### src/rtl/somador_serial.sv
// Bit-serial N-bit adder: one full-adder cell reused over N clocks, LSB first.
// The carry travels between bits through a flop, never through a combinational chain.

// Single-bit full-adder stage shared by every bit position
module somador_1bit (
   input  logic a,
   input  logic b,
   input  logic cin,
   output logic s,
   output logic cout
);

   assign s    = a ^ b ^ cin;
   assign cout = (a & b) | (cin & (a ^ b));

endmodule

module somador_serial #(
   parameter int N = 8
) (
   input  logic         clk,
   input  logic         rst_n,
   input  logic         start,
   input  logic [N-1:0] A,
   input  logic [N-1:0] B,
   input  logic         Cin,
   output logic         busy,
   output logic         done,
   output logic [N-1:0] S,
   output logic         Cout
);

   localparam int CW = (N > 1) ? $clog2(N) : 1;

   typedef enum logic [1:0] {
      IDLE,
      SOMA,
      FIM
   } state_t;

   state_t        state;
   state_t        state_next;
   logic [N-1:0]  a_sh;
   logic [N-1:0]  b_sh;
   logic [N-1:0]  sum_sh;
   logic          carry;
   logic [CW-1:0] cnt;
   logic          fa_s;
   logic          fa_c;
   logic          last_bit;

   assign last_bit = (cnt == CW'(N - 1));

   somador_1bit u_fa (
      .a    (a_sh[0]),
      .b    (b_sh[0]),
      .cin  (carry),
      .s    (fa_s),
      .cout (fa_c)
   );

   // State register; reset aborts any operation in flight
   always_ff @(posedge clk or negedge rst_n) begin
      if (!rst_n) begin
         state <= IDLE;
      end else begin
         state <= state_next;
      end
   end

   // Next-state logic and status outputs; start is only honoured in IDLE
   always_comb begin
      state_next = state;
      busy       = 1'b0;
      done       = 1'b0;
      case (state)
         IDLE: begin
            if (start) begin
               state_next = SOMA;
            end
         end
         SOMA: begin
            busy = 1'b1;
            if (last_bit) begin
               state_next = FIM;
            end
         end
         FIM: begin
            busy       = 1'b1;
            done       = 1'b1;
            state_next = IDLE;
         end
         default: begin
            state_next = IDLE;
         end
      endcase
   end

   // Datapath: capture operands on accept, shift one bit pair per clock, publish on the last bit
   always_ff @(posedge clk or negedge rst_n) begin
      if (!rst_n) begin
         a_sh   <= '0;
         b_sh   <= '0;
         sum_sh <= '0;
         carry  <= 1'b0;
         cnt    <= '0;
         S      <= '0;
         Cout   <= 1'b0;
      end else begin
         case (state)
            IDLE: begin
               if (start) begin
                  a_sh  <= A;
                  b_sh  <= B;
                  carry <= Cin;
                  cnt   <= '0;
               end
            end
            SOMA: begin
               sum_sh <= {fa_s, sum_sh[N-1:1]};
               a_sh   <= a_sh >> 1;
               b_sh   <= b_sh >> 1;
               carry  <= fa_c;
               cnt    <= cnt + CW'(1);
               if (last_bit) begin
                  S    <= {fa_s, sum_sh[N-1:1]};
                  Cout <= fa_c;
               end
            end
            default: begin
            end
         endcase
      end
   end

endmodule

### config.mk
export PLATFORM = asap7
export DESIGN_NAME = somador_serial
export DESIGN_NICKNAME = d
export VERILOG_FILES = /design/src/rtl/somador_serial.sv
export SDC_FILE = /design/constraint.sdc
export NUM_CORES = 1
export LEC_CHECK = 0
export ABC_AREA = 0
export CORE_UTILIZATION = 55
export CORNER = TC
export DETAILED_ROUTE_END_ITERATION = 7
export DONT_BUFFER_PORTS = 1
export PLACE_DENSITY_LB_ADDON = 0.15
export SLEW_MARGIN = 5
export SYNTH_ARGS = -nofsm -noshare
export SYNTH_HDL_FRONTEND = slang
export SYNTH_SLANG_ARGS = --single-unit
### constraint.sdc
# times in ps, capacitances in fF
create_clock -name clk -period 480 [get_ports clk]
set_input_delay 96 -clock clk [delete_from_list [all_inputs] [get_ports clk]]
set_output_delay 96 -clock clk [all_outputs]
set_load 5 [all_outputs]
### asap7_excerpts/config.mk
# Some lines of asap7/config.mk
# The design's config.mk overrides what is set with ?=.
export DONT_USE_CELLS          = *x1p*_ASAP7* *xp*_ASAP7*
export DONT_USE_CELLS          += SDF* ICG*
export MIN_ROUTING_LAYER       ?= M2
export MIN_CLK_ROUTING_LAYER   ?= M4
export MAX_ROUTING_LAYER       ?= M7
### asap7_excerpts/tech.lef
# Some lines of asap7/lef/asap7_tech_1x_201209.lef
LAYER M1
  TYPE ROUTING ;
  DIRECTION VERTICAL ;
  PITCH 0.036 ;
  WIDTH 0.018 ;
END M1
LAYER M2
  TYPE ROUTING ;
  DIRECTION HORIZONTAL ;
  WIDTH 0.018 ;
  PITCH 0.045 0.036 ;
END M2
LAYER M3
  TYPE ROUTING ;
  DIRECTION VERTICAL ;
  PITCH 0.036 ;
  WIDTH 0.018 ;
END M3
LAYER M4
  TYPE ROUTING ;
  DIRECTION HORIZONTAL ;
  PITCH 0.048 ;
  WIDTH 0.024 ;
END M4
LAYER M5
  TYPE ROUTING ;
  DIRECTION VERTICAL ;
  PITCH 0.048 ;
  WIDTH 0.024 ;
END M5
LAYER M6
  TYPE ROUTING ;
  DIRECTION HORIZONTAL ;
  PITCH 0.064 ;
  WIDTH 0.032 ;
END M6
LAYER M7
  TYPE ROUTING ;
  DIRECTION VERTICAL ;
  PITCH 0.064 ;
  WIDTH 0.032 ;
  TYPE ROUTING ;
  DIRECTION VERTICAL ;
END M7
# Some lines of asap7/lef/asap7sc7p5t_28_R_1x_220121a.lef
SITE asap7sc7p5t
  CLASS CORE ;
  SIZE 0.054 BY 0.270 ;
END asap7sc7p5t
### asap7_excerpts/setRC.tcl
# Some lines of asap7/setRC.tcl
# Resistance in kohm and capacitance in fF, per um of wire. Final timing uses extracted values instead.
set_layer_rc -layer M2 -resistance 4.62311E-02 -capacitance 1.84542E-01
set_layer_rc -layer M3 -resistance 3.63251E-02 -capacitance 1.53955E-01
set_layer_rc -layer M4 -resistance 2.03083E-02 -capacitance 1.89434E-01
set_layer_rc -layer M5 -resistance 1.93005E-02 -capacitance 1.71593E-01
set_layer_rc -layer M6 -resistance 1.18619E-02 -capacitance 1.76146E-01
set_layer_rc -layer M7 -resistance 1.25311E-02 -capacitance 1.47030E-01
set_wire_rc -signal -resistance 3.23151E-02 -capacitance 1.73323E-01
set_wire_rc -clock -resistance 5.13971E-02 -capacitance 1.44549E-01
### asap7_excerpts/cells.lib
/* Excerpt of the cell library that the flow read, with its values unchanged. Cells: for some kinds
   of gate, the type with the most total area after synthesis (run 1). It also covers part of the
   worst setup path after layout (run 1). Some of that path's arcs have their delay table, with only
   the index points near the path's slews and loads. Units and nominal conditions, the same in each
   file, are given once. Everything else is left out. */
/* asap7/lib/NLDM/asap7sc7p5t_AO_RVT_TT_nldm_211120.lib.gz */
library (asap7sc7p5t_AO_RVT_TT_nldm_211120) {
  delay_model : table_lookup;
  capacitive_load_unit (1,ff);
  leakage_power_unit : "1pW";
  time_unit : "1ps";
  voltage_unit : "1V";
  input_threshold_pct_fall : 50;
  input_threshold_pct_rise : 50;
  nom_temperature : 25;
  nom_voltage : 0.7;
  output_threshold_pct_fall : 50;
  output_threshold_pct_rise : 50;
  slew_lower_threshold_pct_fall : 10;
  slew_lower_threshold_pct_rise : 10;
  slew_upper_threshold_pct_fall : 90;
  slew_upper_threshold_pct_rise : 90;
  operating_conditions (PVT_0P7V_25C) {
    process : 1;
    temperature : 25;
    voltage : 0.7;
  }
  cell (AOI21x1_ASAP7_75t_R) {
    area : 0.11664;
    leakage_power () {
      value : 126.959;
    }
    pin (Y) {
      direction : output;
      function : "(!A1 * !B) + (!A2 * !B)";
      max_capacitance : 23.04;
    }
    pin (A1) {
      direction : input;
      capacitance : 1.11252;
      rise_capacitance : 1.09883;
      fall_capacitance : 1.11252;
    }
    pin (A2) {
      direction : input;
      capacitance : 0.963289;
      rise_capacitance : 0.963289;
      fall_capacitance : 0.962465;
    }
    pin (B) {
      direction : input;
      capacitance : 1.13437;
      rise_capacitance : 1.13437;
      fall_capacitance : 1.1324;
    }
  }
}
/* asap7/lib/NLDM/asap7sc7p5t_INVBUF_RVT_TT_nldm_220122.lib.gz */
library (asap7sc7p5t_INVBUF_RVT_TT_nldm_211120) {
  lu_table_template (delay_template_7x7_x1) {
    variable_1 : input_net_transition;
    variable_2 : total_output_net_capacitance;
  }
  cell (INVx4_ASAP7_75t_R) {
    area : 0.08748;
    pin (Y) {
      direction : output;
      function : "!A";
      max_capacitance : 184.32;
      timing () {
        related_pin : "A";
        timing_sense : negative_unate;
        timing_type : combinational;
        cell_rise (delay_template_7x7_x1) {
          index_1 ("80, 160");
          index_2 ("11.52, 23.04, 46.08");
          values ( \
            "38.2356, 54.0581, 77.8081", \
            "52.3909, 74.2495, 105.985" \
          );
        }
      }
    }
    pin (A) {
      direction : input;
      capacitance : 2.33645;
      rise_capacitance : 2.3361;
      fall_capacitance : 2.33645;
    }
  }
}
/* asap7/lib/NLDM/asap7sc7p5t_OA_RVT_TT_nldm_211120.lib.gz */
library (asap7sc7p5t_OA_RVT_TT_nldm_211120) {
  cell (OA211x2_ASAP7_75t_R) {
    area : 0.11664;
    leakage_power () {
      value : 158.446;
    }
    pin (Y) {
      direction : output;
      function : "(A1 * B * C) + (A2 * B * C)";
      max_capacitance : 92.16;
    }
    pin (A1) {
      direction : input;
      capacitance : 0.488092;
      rise_capacitance : 0.483123;
      fall_capacitance : 0.488092;
    }
    pin (A2) {
      direction : input;
      capacitance : 0.516908;
      rise_capacitance : 0.516651;
      fall_capacitance : 0.516908;
    }
    pin (B) {
      direction : input;
      capacitance : 0.393812;
      rise_capacitance : 0.393812;
      fall_capacitance : 0.387549;
    }
    pin (C) {
      direction : input;
      capacitance : 0.404454;
      rise_capacitance : 0.404454;
      fall_capacitance : 0.395856;
    }
  }
}
/* asap7/lib/NLDM/asap7sc7p5t_SEQ_RVT_TT_nldm_220123.lib */
library (asap7sc7p5t_SEQ_RVT_TT_nldm_220123) {
  lu_table_template (delay_template_7x7) {
    variable_1 : input_net_transition;
    variable_2 : total_output_net_capacitance;
  }
  cell (DFFASRHQNx1_ASAP7_75t_R) {
    area : 0.37908;
    leakage_power () {
      value : 288.555;
    }
    pin (QN) {
      direction : output;
      function : "IQN";
      max_capacitance : 46.08;
      timing () {
        related_pin : "CLK";
        timing_sense : non_unate;
        timing_type : rising_edge;
        cell_fall (delay_template_7x7) {
          index_1 ("10, 20, 40");
          index_2 ("11.52, 23.04");
          values ( \
            "103.994, 142.767", \
            "107.359, 146.133", \
            "113.046, 151.79" \
          );
        }
      }
    }
    pin (CLK) {
      direction : input;
      capacitance : 0.462899;
      rise_capacitance : 0.462899;
      fall_capacitance : 0.461096;
    }
    pin (D) {
      direction : input;
      capacitance : 0.561679;
      rise_capacitance : 0.561679;
      fall_capacitance : 0.558755;
    }
    pin (RESETN) {
      direction : input;
      capacitance : 0.73979;
      rise_capacitance : 0.73979;
      fall_capacitance : 0.737324;
    }
    pin (SETN) {
      direction : input;
      capacitance : 1.07945;
      rise_capacitance : 1.07724;
      fall_capacitance : 1.07945;
    }
    ff (IQN,IQNN) {
      clear : "!SETN";
      clocked_on : "CLK";
      next_state : "!D";
      preset : "!RESETN";
    }
  }
}
/* asap7/lib/NLDM/asap7sc7p5t_SIMPLE_RVT_TT_nldm_211120.lib.gz */
library (asap7sc7p5t_SIMPLE_RVT_TT_nldm_211120) {
  lu_table_template (delay_template_7x7_x1) {
    variable_1 : input_net_transition;
    variable_2 : total_output_net_capacitance;
  }
  cell (AND2x2_ASAP7_75t_R) {
    area : 0.08748;
    pin (Y) {
      direction : output;
      function : "(A * B)";
      max_capacitance : 92.16;
      timing () {
        related_pin : "B";
        timing_sense : positive_unate;
        timing_type : combinational;
        cell_rise (delay_template_7x7_x1) {
          index_1 ("40, 80");
          index_2 ("1.44, 2.88, 5.76, 11.52");
          values ( \
            "29.1856, 32.8519, 39.2134, 50.9233", \
            "35.9253, 39.6315, 46.0417, 57.8838" \
          );
        }
      }
    }
    pin (A) {
      direction : input;
      capacitance : 0.483326;
      rise_capacitance : 0.483326;
      fall_capacitance : 0.470103;
    }
    pin (B) {
      direction : input;
      capacitance : 0.526322;
      rise_capacitance : 0.526025;
      fall_capacitance : 0.526322;
    }
  }
  cell (OR2x2_ASAP7_75t_R) {
    area : 0.08748;
    pin (Y) {
      direction : output;
      function : "(A) + (B)";
      max_capacitance : 92.16;
      timing () {
        related_pin : "A";
        timing_sense : positive_unate;
        timing_type : combinational;
        cell_rise (delay_template_7x7_x1) {
          index_1 ("10, 20, 40");
          index_2 ("2.88, 5.76, 11.52");
          values ( \
            "23.8963, 29.9956, 41.6585", \
            "27.2537, 33.3505, 44.9818", \
            "33.2585, 39.3659, 51.0192" \
          );
        }
      }
    }
    pin (A) {
      direction : input;
      capacitance : 0.506717;
      rise_capacitance : 0.495458;
      fall_capacitance : 0.506717;
    }
    pin (B) {
      direction : input;
      capacitance : 0.520764;
      rise_capacitance : 0.520764;
      fall_capacitance : 0.519559;
    }
  }
}
Use of the excerpt's cells after synthesis (run 1).
Instances and area: DFFASRHQNx1 (number 38, total area 14.405 um^2); AOI21x1 (number 31, total area 3.616 um^2); OA211x2 (number 15, total area 1.750 um^2); AND2x2 (number 12, total area 1.050 um^2); INVx4 (number 1, total area 0.087 um^2); OR2x2 (number 1, total area 0.087 um^2); other types (17) (number 91, total area 7.086 um^2); total (number 189, total area 28.081 um^2).

Slew, load and delay along the final worst setup path (run 1). Loads are pin plus wire capacitance. Wire resistance can move a delay away from a plain table lookup.

Path kind: reg2out. Clock arrival at the launching flip-flop: 54.3 ps.

Arc by arc: DFFASRHQNx1 (timing arc CLK -> QN, edge in and out rise -> fall, wire delay to the input 0.0 ps, input transition 38.4 ps, output load 12.40 fF, cell delay 115.1 ps, arrival at the output 169.4 ps); INVx4 (timing arc A -> Y, edge in and out fall -> rise, wire delay to the input 0.8 ps, input transition 102.3 ps, output load 14.04 fF, cell delay 44.9 ps, arrival at the output 215.1 ps); AND2x2 (timing arc B -> Y, edge in and out rise -> rise, wire delay to the input 1.6 ps, input transition 58.1 ps, output load 5.75 fF, cell delay 42.0 ps, arrival at the output 258.7 ps); OR2x2 (timing arc A -> Y, edge in and out rise -> rise, wire delay to the input 0.3 ps, input transition 31.7 ps, output load 5.17 fF, cell delay 35.4 ps, arrival at the output 294.4 ps).

Arrival: 294.9 ps. Data required time: 384.0 ps. Setup slack: 89.1 ps.

==> out/qor.csv, run 1 <==
stage;metric;value;unit
detailed_routing;Vias;1780;
yosys;Avg Inst Size Synth;0.149;um2
layout;Seq. cell area;14.4;um2
yosys;yosys warns;1;
clocking;root buf cell;BUFx2;
yosys;Synth cell types;23;
place;hpwl dp;322;um
clocking;CTS max path bufs;2;
setup_path;Crit Path Max Fanout;20;
timing;Final Hold Vio Count;0;
global_routing;largest net degree at the start of global routing;39;
timing;fin crit share;81.4;%
setup_path;Worst EP required;384;ps
timing;Max-slew headroom;42.3;%
timing;Pins Over Slew Limit;0;
detailed_routing;Antenna Violating Nets Remaining;0;
die;Die Height;9.15;um
setup_path;Stages on worst setup path;3;
global_routing;gr ovfl total;0;
place;PortBufs;0;
yosys;Mapped Cells;189;
yosys;synthesized area;28.1;um2
detailed_routing;Via density;6.45;
clocking;cts repair resizes;0;
die;# IOs;31;
setup_path;CP bufs+invs;1;
setup_path;critical path's slowest cell;DFFASRHQNx1;
timing;Final min period;391;ps
detailed_routing;DRC;0;
setup_path;Worst setup EP type;primary output;
timing;actual slew at the worst max-slew pin;185;ps
setup_path;RR Endpoint;S[6]$_DFFE_PN0P_;
setup_path;Reg2Reg Setup Slack;167;ps
global_routing;global-route wire length before repair;758;um
setup_path;crit path kind;reg -> out;
detailed_routing;DRT Pass-1 Iters;3;
yosys;share of the yosys chip area belonging to registers;51.3;%
pwr;peak supply drop;3.10;mV
timing;# setup viols final;0;
timing;setup tns final;0;ps
timing;RSZ-0062 raised after global routing;no;
setup_path;CP Data Arrival Time;295;ps
clocking;H-tree Lvls;2;
flow_run;max cap viols;0;
layout;non-filler cells in the finished layout;276;
status;outcome;finished, final reports clean;
hold_path;worst hold path class;in -> async;
layout;Syn-to-layout area delta;9.03;%
place;DP Worst Slack;156;ps
clocking;hold buffer count at CTS;0;
setup_path;startpoint types;flop;
detailed_routing;routed length on M3;219;um
global_routing;Tot GR Track Use;7.01;%
layout;multi-input logic area;10.7;um2
detailed_routing;M2 Routed Length;178;um
layout;layout cell share with drive strength beyond 1;19.2;%
pwr;PwrDens;15400;nW/um2
place;GPL Wtd Cong;0.521;
layout;Layout Nets;244;
pwr;Power Total;0.471;mW
place;dpl cells;268;
timing;final worst setup slack;89.1;ps
die;die footprint;83.6;um2
timing;Layout Skew;5.68;ps
die;Starting Density;56.5;%
timing;fmax;2.56;GHz
setup_path;CP top delay family;flip-flops;
layout;most frequent cells in the layout;DFFASRHQNx1, TIEHIx1, INVx1;
setup_path;crit path cell chain;INVx4, AND2x2, OR2x2;
global_routing;vias in the first global route;1685;
die;Die X;9.15;um
layout;Filler Cells Inserted;284;
detailed_routing;per-cell routed wire length;1.66;um
clocking;clk sink count;38;
clocking;setup bufs post-CTS;0;
clocking;Clock transition at path regs;38;ps
layout;antenna diode count;0;
setup_path;worst r2r src;state[1]$_DFFE_PN0P_;
clocking;CTS tree;built;
layout;post-route cell area;30.6;um2
setup_path;Worst Setup SP;state[1]$_DFFE_PN0P_;
yosys;FF+latch count, synth;38;
clocking;total CTS buffers;5;
detailed_routing;M4 WL;43;um
die;core area;49.7;um2
pwr;Static Leak;16.9;nW
place;placed inst area;30.0;um2
setup_path;Critical Path Sink;busy;
setup_path;Worst Reg-to-Reg Cells;4;
detailed_routing;DRT iter0 DRCs;24;
die;Core Rows;26;
clocking;worst skew pair latency;54;ps
detailed_routing;drt total wl;459;um
setup_path;Largest stage delay, worst path;115;ps
cell usage after synthesis:
cell type	n	area share, %
AND2x2	12	3.7
AND3x1	10	3.1
AO21x1	7	2.2
AOI21x1	31	13
BUFx12f	2	1.9
BUFx2	5	1.3
BUFx3	3	0.93
BUFx6f	1	0.52
DFFASRHQNx1	38	51
FAx1	1	0.73
INVx1	33	5.1
INVx3	1	0.26
INVx4	1	0.31
NAND2x1	1	0.31
NOR2x1	2	0.62
OA211x2	15	6.2
OA21x2	4	1.5
OAI21x1	2	0.83
OR2x2	1	0.31
OR3x1	15	4.7
OR4x1	2	0.73
OR5x1	1	0.42
TIEHIx1	1	0.16
worst reg2reg max path, stage by stage, from the launching register on:
cell and delay (ps):
DFFASRHQNx1 117, INVx4 42, OR5x1 83, AND2x2 38, AOI21x1 12
metrics by stage:
stage	utilization, %	hold WS, ps
floorplan	-	55.8
global placement	60.4	57.3
detailed placement	60.4	58.1
CTS	61.7	9.85
global route	61.7	5.44
finish	61.7	11.1
cell families after synthesis:
| family | count (synthesis) | synth area share [%] |
|---|---|---|
| AO/OA/AOI/OAI | 59 | 23.6 |
| buffers and inverters | 46 | 10.3 |
| AND/OR/NAND/NOR | 44 | 13.9 |
| flip-flops | 38 | 51.3 |
| adder cells (fa/ha/maj) | 1 | 0.727 |
| other | 1 | 0.156 |
registers in the layout, summed over array words and instances, names as in the netlist:
signal,cells
b_sh,8
sum_sh,7
a_sh,8
cnt,3
S,8
Cout,1
carry,1
state,2
worst min-delay path by stage:
stage | start | to | slack, ps
5_1_grt | rst_n | S[1]$_DFFE_PN0P_ | 5
2_1_floorplan | a_sh[1]$_DFFE_PN0P_ | a_sh[1]$_DFFE_PN0P_ | 56
6_report | rst_n | S[2]$_DFFE_PN0P_ | 11
3_3_place_gp | b_sh[3]$_DFFE_PN0P_ | b_sh[3]$_DFFE_PN0P_ | 57
3_5_place_dp | b_sh[4]$_DFFE_PN0P_ | b_sh[4]$_DFFE_PN0P_ | 58
4_1_cts | rst_n | b_sh[2]$_DFFE_PN0P_ | 10
routing by layer:
layer  GRT usage, %  part of all wire, %  up-vias
M7                0                    0        -
M6                0                    0        0
M5             2.50                  3.5        0
M4             2.83                  9.4       19
M3             12.8                   48      106
M2             16.5                   39     1002
M1                -                    -      653
power breakdown:
group / leakage, nW / total, mW / switching [mW] / internal [mW]
Clock: 0.622 / 0.0464 / 0.0327 / 0.0137
Combinational: 9.54 / 0.227 / 0.123 / 0.104
Sequential: 6.77 / 0.197 / 0.0390 / 0.158
Total: 16.9 / 0.471 / 0.195 / 0.276
layout make-up:
type | count | area share, %
Clock buffer | 5 | 1.19
Clock inverter | 3 | 0.810
Inverter | 35 | 5.24
Multi-Input combinational cell | 104 | 35.0
Sequential cell | 38 | 47.0
Tap cell | 52 | 4.95
Tie cell | 38 | 5.43
Timing Repair Buffer | 1 | 0.286
Note: power is estimated with default switching activity, not from simulation.
==> run 2, diff against run 1 <==
clock period = 390 ps   (was 480 ps; I/O delays follow)
==> run 2 against run 1 <==
Count of clock-buffer cells in the layout rose by 1; setup slack got worse by 39 ps; core utilization up 0.82 points; non-clock buffer count up 4; total power up 25%; hold slack improved by 28 ps; critical path type unchanged.
==> out/qor.csv, run 2 (synthesis results as in run 1) <==
stage;metric;value;unit;change
die;Die X;9.15;um;unchanged
hold_path;worst hold path class;in -> reg;;was in -> async
place;PortBufs;0;;unchanged
pwr;Static Leak;17.6;nW;was 16.9 nW
die;Core Rows;26;;unchanged
setup_path;crit path kind;reg -> out;;unchanged
timing;Pins Over Slew Limit;0;;unchanged
timing;Layout Skew;5.05;ps;was 5.68 ps
place;placed inst area;30.3;um2;was 30.0 um2
detailed_routing;Vias;1811;;was 1780
timing;final worst setup slack;49.7;ps;was 89.1 ps
detailed_routing;Antenna Violating Nets Remaining;0;;unchanged
setup_path;CP bufs+invs;1;;unchanged
layout;layout cell share with drive strength beyond 1;20.6;%;was 19.2%
global_routing;Tot GR Track Use;7.22;%;was 7.01%
die;die footprint;83.6;um2;unchanged
global_routing;global-route wire length before repair;789;um;was 758 um
timing;Final Hold Vio Count;0;;unchanged
clocking;CTS max path bufs;2;;unchanged
detailed_routing;DRT Pass-1 Iters;4;;was 3
layout;most frequent cells in the layout;DFFASRHQNx1, TIEHIx1, INVx1;;unchanged
setup_path;Largest stage delay, worst path;94;ps;was 115 ps
clocking;setup bufs post-CTS;0;;unchanged
setup_path;crit path cell chain;INVx1, AND2x2, OR2x2;;was INVx4, AND2x2, OR2x2
clocking;clk sink count;38;;unchanged
die;Starting Density;56.5;%;unchanged
layout;biggest regs;S: 8 flops, a_sh: 8 flops, b_sh: 8 flops;;unchanged
setup_path;Crit Path Max Fanout;18;;was 20
place;GPL Wtd Cong;0.533;;was 0.521
place;hpwl dp;336;um;was 322 um
detailed_routing;drt total wl;465;um;was 459 um
setup_path;Worst setup EP type;primary output;;unchanged
clocking;H-tree Lvls;2;;unchanged
die;# IOs;31;;unchanged
setup_path;CP Data Arrival Time;262;ps;was 295 ps
timing;Max-slew headroom;50.5;%;was 42.3%
clocking;Clock transition at path regs;37;ps;was 38 ps
flow_run;max cap viols;0;;unchanged
clocking;CTS tree;built;;unchanged
layout;post-route cell area;31.0;um2;was 30.6 um2
timing;setup tns final;0;ps;unchanged
clocking;total CTS buffers;5;;unchanged
global_routing;gr ovfl total;0;;unchanged
setup_path;Worst EP required;312;ps;was 384 ps
setup_path;startpoint types;flop;;unchanged
timing;actual slew at the worst max-slew pin;158;ps;was 185 ps
place;DP Worst Slack;115;ps;was 156 ps
detailed_routing;per-cell routed wire length;1.66;um;about the same
timing;Final min period;340;ps;
pwr;PwrDens;19000;nW/um2;was 15400 nW/um2
timing;fmax;2.94;GHz;
status;outcome;finished, final reports clean;;unchanged
setup_path;CP top delay family;flip-flops;;unchanged
global_routing;largest net degree at the start of global routing;39;;unchanged
timing;fin crit share;87.2;%;
die;core area;49.7;um2;unchanged
detailed_routing;DRT iter0 DRCs;51;;was 24
clocking;root buf cell;BUFx2;;unchanged
global_routing;vias in the first global route;1666;;was 1685
pwr;Power Total;0.590;mW;was 0.471 mW
detailed_routing;Via density;6.47;;was 6.45
pwr;peak supply drop;3.22;mV;was 3.10 mV
setup_path;critical path's slowest cell;DFFASRHQNx1;;unchanged
detailed_routing;DRC;0;;unchanged
layout;Syn-to-layout area delta;10.5;%;was 9.03%
die;Die Height;9.15;um;unchanged
timing;# setup viols final;0;;unchanged
timing;RSZ-0062 raised after global routing;no;;unchanged
layout;antenna diode count;0;;unchanged
layout;Layout Nets;248;;was 244
timing;hold slack;39.4;ps;was 11.1 ps
clocking;worst skew pair latency;53;ps;was 54 ps
run 2: changes by cell type in the layout (fill, tap and decap cells not counted), sizes merged:
cell / delta
BUF: +5
INV: -1
run 2: worst register-to-register path: stages (launching register included):
cell         delay (ps)
DFFASRHQNx1          93
INVx1                22
BUFx3                32
OA21x2               45
OA211x2              52
AOI21x1              14
run 2: path summary, 6_finish.rpt:
| kind | start | to | slack [ps] | cells after the start |
|---|---|---|---|---|
| max in group asynchronous | rst_n | b_sh[1]$_DFFE_PN0P_ | 308 | 1 |
| worst min-delay path | Cin | carry$_DFFE_PN0P_ | 39 | 3 |
| min in group asynchronous | rst_n | sum_sh[7]$_DFFE_PN0P_ | 49 | 1 |
| worst min register to register | sum_sh[1]$_DFFE_PN0P_ | S[0]$_DFFE_PN0P_ | 54 | 1 |
| worst max-delay path | state[0]$_DFFE_PN0P_ | busy | 50 | 3 |
| worst max register to register | state[0]$_DFFE_PN0P_ | b_sh[3]$_DFFE_PN0P_ | 113 | 5 |
run 2: through the flow:
stage	util, %	instances
final	62.5	280
after global routing	62.5	280
after CTS	62.5	280
after detailed placement	61.0	271
after global placement	61.0	271
after floorplan	-	226
run 2: power breakdown:
| group | leakage [nW] | switching (mW) | internal [mW] |
|---|---|---|---|
| logic | 10.1 | 0.154 | 0.131 |
| registers | 6.77 | 0.0477 | 0.195 |
| clock network | 0.733 | 0.0385 | 0.0238 |
| total | 17.6 | 0.241 | 0.350 |
run 2: repair_timing:
item	in CTS	in global routing
hold buffers	1	0
endpoints found under the hold margin	38	0
resized for setup	0	0
run 2: final cells by class:
| class | instances | area [um2] |
|---|---|---|
| Tap cell | 52 | 1.52 |
| Clock inverter | 2 | 0.146 |
| Clock buffer | 6 | 0.539 |
| Inverter | 35 | 1.60 |
| Timing Repair Buffer | 5 | 0.423 |
| Fill cell | 264 | 18.6 |
| Multi-Input combinational cell | 104 | 10.7 |
| Sequential cell | 38 | 14.4 |
| Tie cell | 38 | 1.66 |
run 2: per-layer routing:
metal	global-route usage (%)	wire length (um)	vias to the layer above
M5	2.35	15	0
M2	17.7	177	999
M6	0	0	0
M1	-	-	661
M4	3.21	55	21
M7	0	0	-
M3	12.5	217	130
==> run 3, diff against run 2 <==
SYNTH_HIERARCHICAL = 1   (was not set)
SYNTH_MINIMUM_KEEP_SIZE = 0   (was not set)
==> run 3 against run 2 <==
Sequential power barely moved; register-to-register slack got worse by 17 ps; core utilization rose by 2.0 points; largest cell class unchanged; largest power group unchanged; highest routed layer unchanged.
==> out/qor.csv, run 3 <==
stage;metric;value;unit;change
yosys;FF+latch count, synth;38;;unchanged
global_routing;GR Layer Usage M2;17.1;%;was 17.7%
layout;biggest regs;S: 8 flops, a_sh: 8 flops, b_sh: 8 flops;;unchanged
layout;antenna diode count;0;;unchanged
place;dpl cells;261;;was 271
clocking;Clock transition at path regs;35;ps;was 37 ps
timing;actual slew at the worst max-slew pin;196;ps;was 158 ps
pwr;Static Leak;17.8;nW;was 17.6 nW
flow_run;max cap viols;0;;unchanged
timing;Layout Skew;5.65;ps;was 5.05 ps
timing;Final Hold Vio Count;0;;unchanged
layout;Syn-to-layout area delta;10.4;%;was 10.5%
timing;RSZ-0062 raised after global routing;no;;unchanged
setup_path;Worst EP required;312;ps;about the same
pwr;PwrDens;20400;nW/um2;was 19000 nW/um2
global_routing;gr ovfl total;0;;unchanged
layout;most frequent cells in the layout;DFFASRHQNx1, TIEHIx1, INVx1;;unchanged
global_routing;GR peak layer;M2;;unchanged
yosys;Mapped Cells;182;;was 189
layout;layout cell share with drive strength beyond 1;24.1;%;was 20.6%
detailed_routing;DRT Pass-1 Iters;4;;unchanged
layout;non-filler cells in the finished layout;270;;was 280
clocking;total CTS buffers;5;;unchanged
timing;fin crit share;86.6;%;was 87.2%
layout;Layout Nets;240;;was 248
yosys;Avg Inst Size Synth;0.152;um2;was 0.149 um2
setup_path;Worst Reg-to-Reg Cells;3;;was 5
yosys;post-synth top area cell;DFFASRHQNx1;;unchanged
yosys;top-count cell post-synth;DFFASRHQNx1;;unchanged
hold_path;hold worst-path end;a_sh[7]$_DFFE_PN0P_;;was carry$_DFFE_PN0P_
die;die footprint;82.7;um2;was 83.6 um2
hold_path;HP Start;A[7];;was Cin
yosys;post-synth top area share;52.1;%;was 51.3%
yosys;dominant synthesized flop cell;DFFASRHQNx1;;unchanged
place;PortBufs;0;;unchanged
yosys;Synth top cells by count;DFFASRHQNx1, INVx1, AOI21x1, OA211x2, OR3x1;;unchanged
setup_path;Crit Path Max Fanout;19;;was 18
clocking;cts repair resizes;0;;unchanged
clocking;clk sink count;38;;unchanged
place;DP Worst Slack;102;ps;was 115 ps
die;Starting Density;58.4;%;was 56.5%
setup_path;Largest stage delay, worst path;111;ps;was 94 ps
setup_path;CP bufs+invs;0;;was 1
detailed_routing;Vias;1725;;was 1811
timing;Pins Over Slew Limit;0;;unchanged
global_routing;largest net degree at the start of global routing;39;;unchanged
clocking;H-tree Lvls;2;;unchanged
detailed_routing;per-cell routed wire length;1.70;um;was 1.66 um
yosys;asr flop ratio synth;100;%;unchanged
setup_path;Worst setup EP type;primary output;;unchanged
layout;post-layout util;64.5;%;was 62.5%
yosys;Synth area leaders;DFFASRHQNx1, AOI21x1, OA211x2;;unchanged
detailed_routing;drt total wl;458;um;was 465 um
hold_path;worst hold path class;in -> reg;;unchanged
global_routing;global routing M3 resource utilization;14.1;%;was 12.5%
setup_path;crit path kind;reg -> out;;unchanged
setup_path;startpoint types;flop;;unchanged
global_routing;global-route wire length before repair;760;um;was 789 um
detailed_routing;DRT iter0 DRCs;57;;was 51
yosys;synthesized area;27.7;um2;was 28.1 um2
timing;setup tns final;0;ps;unchanged
clocking;root buf cell;BUFx2;;unchanged
clocking;worst skew pair latency;53;ps;about the same
timing;fmax;2.96;GHz;was 2.94 GHz
pwr;peak supply drop;4.12;mV;was 3.22 mV
timing;Final min period;338;ps;was 340 ps
setup_path;RR Endpoint;carry$_DFFE_PN0P_;;was b_sh[3]$_DFFE_PN0P_
setup_path;worst r2r src;state[1]$_DFFE_PN0P_;;was state[0]$_DFFE_PN0P_
clocking;CTS tree;built;;unchanged
setup_path;Reg2Reg Setup Slack;96;ps;was 113 ps
setup_path;CP top delay family;flip-flops;;unchanged
timing;final worst setup slack;52.4;ps;was 49.7 ps
die;Core Rows;25;;was 26
yosys;yosys warns;33;;was 1
pwr;Power Total;0.624;mW;was 0.590 mW
timing;# setup viols final;0;;unchanged
detailed_routing;DRC;0;;unchanged
place;GPL Wtd Cong;0.518;;was 0.533
detailed_routing;Via density;6.39;;was 6.47
yosys;Synth cell types;29;;was 23
global_routing;vias in the first global route;1645;;was 1666
die;Die X;9.09;um;was 9.15 um
detailed_routing;Antenna Violating Nets Remaining;0;;unchanged
die;# IOs;31;;unchanged
status;outcome;finished, final reports clean;;unchanged
setup_path;CP Data Arrival Time;260;ps;was 262 ps
timing;Max-slew headroom;38.8;%;was 50.5%
die;core area;47.4;um2;was 49.7 um2
yosys;share of the yosys chip area belonging to registers;52.1;%;was 51.3%
global_routing;grt M4 use;2.79;%;was 3.21%
hold_path;Hold Path Stages;1;;was 3
clocking;CTS max path bufs;2;;unchanged
global_routing;Tot GR Track Use;7.47;%;was 7.22%
setup_path;crit path cell chain;AND2x4, OR2x2;;was INVx1, AND2x2, OR2x2
place;hpwl dp;327;um;was 336 um
die;Die Height;9.09;um;was 9.15 um
setup_path;critical path's slowest cell;DFFASRHQNx1;;unchanged
[run 3: changes by cell type after synthesis, moves of 2 or more]
cell     previous run  this run
AND3x1             10         8
AOI21x1            31        20
AO22x1              0         2
NAND2x1             1         9
AO21x1              7         4
AND2x2             12         4
OA21x2              4        12
INVx1              33        28
AO21x2              0         2
INVx2               0         2
[run 3: where the power goes]
group          leakage, nW  internal, mW  switching, mW
Sequential            6.81         0.199         0.0465
Combinational         10.2         0.145          0.172
Clock                0.733        0.0238         0.0380
[run 3: how the worst max path moves through the flow]
stage                          from  depth (start not counted)                end  slack, ps
2_1_floorplan  state[1]$_DFFE_PN0P_                          4               busy        118
3_3_place_gp   state[1]$_DFFE_PN0P_                          3  carry$_DFFE_PN0P_        109
3_5_place_dp   state[1]$_DFFE_PN0P_                          3  carry$_DFFE_PN0P_        102
4_1_cts        state[1]$_DFFE_PN0P_                          2               busy         52
5_1_grt        state[1]$_DFFE_PN0P_                          2               busy         40
6_report       state[1]$_DFFE_PN0P_                          2               busy         52
[run 3: logic make-up after synthesis]
kind of cell	Yosys count	share of synthesized area, %
buf+inv	43	10.0
flops	38	52.1
other cells	1	0.158
compound gates	57	23.0
fa+ha+maj	1	0.738
simple gates	42	14.1
[run 3: what timing repair did]
item / 4_1_cts / 5_1_grt
setup endpoints to repair: 0 / 0
setup buffers: 0 / 0
hold buffers: 1 / 0
hold endpoints to repair: 38 / 0
[run 3: area by class of cell]
class                      count  area, um2
tie                           38       1.66
timing repair buffer           3      0.248
fill                         257       16.8
inverter                      33       1.63
clock inverter                 2      0.146
sequential                    38       14.4
clock buffer                   6      0.539
tap                           50       1.46
multi-input combinational    100       10.5
[run 3: routing by layer]
layer	wire (um)	share of wire (%)
M2	159	35
M6	0	0
M4	53	12
M3	221	48
M7	0	0
M5	24	5.2
[run 3: stage by stage]
stage               instance area [um2]  hold slack, ps
CTS                                30.5            21.4
finish                             30.5            21.9
global route                       30.5            19.0
floorplan                          29.3            55.1
detailed placement                 29.8            57.6
global placement                   29.8            56.4
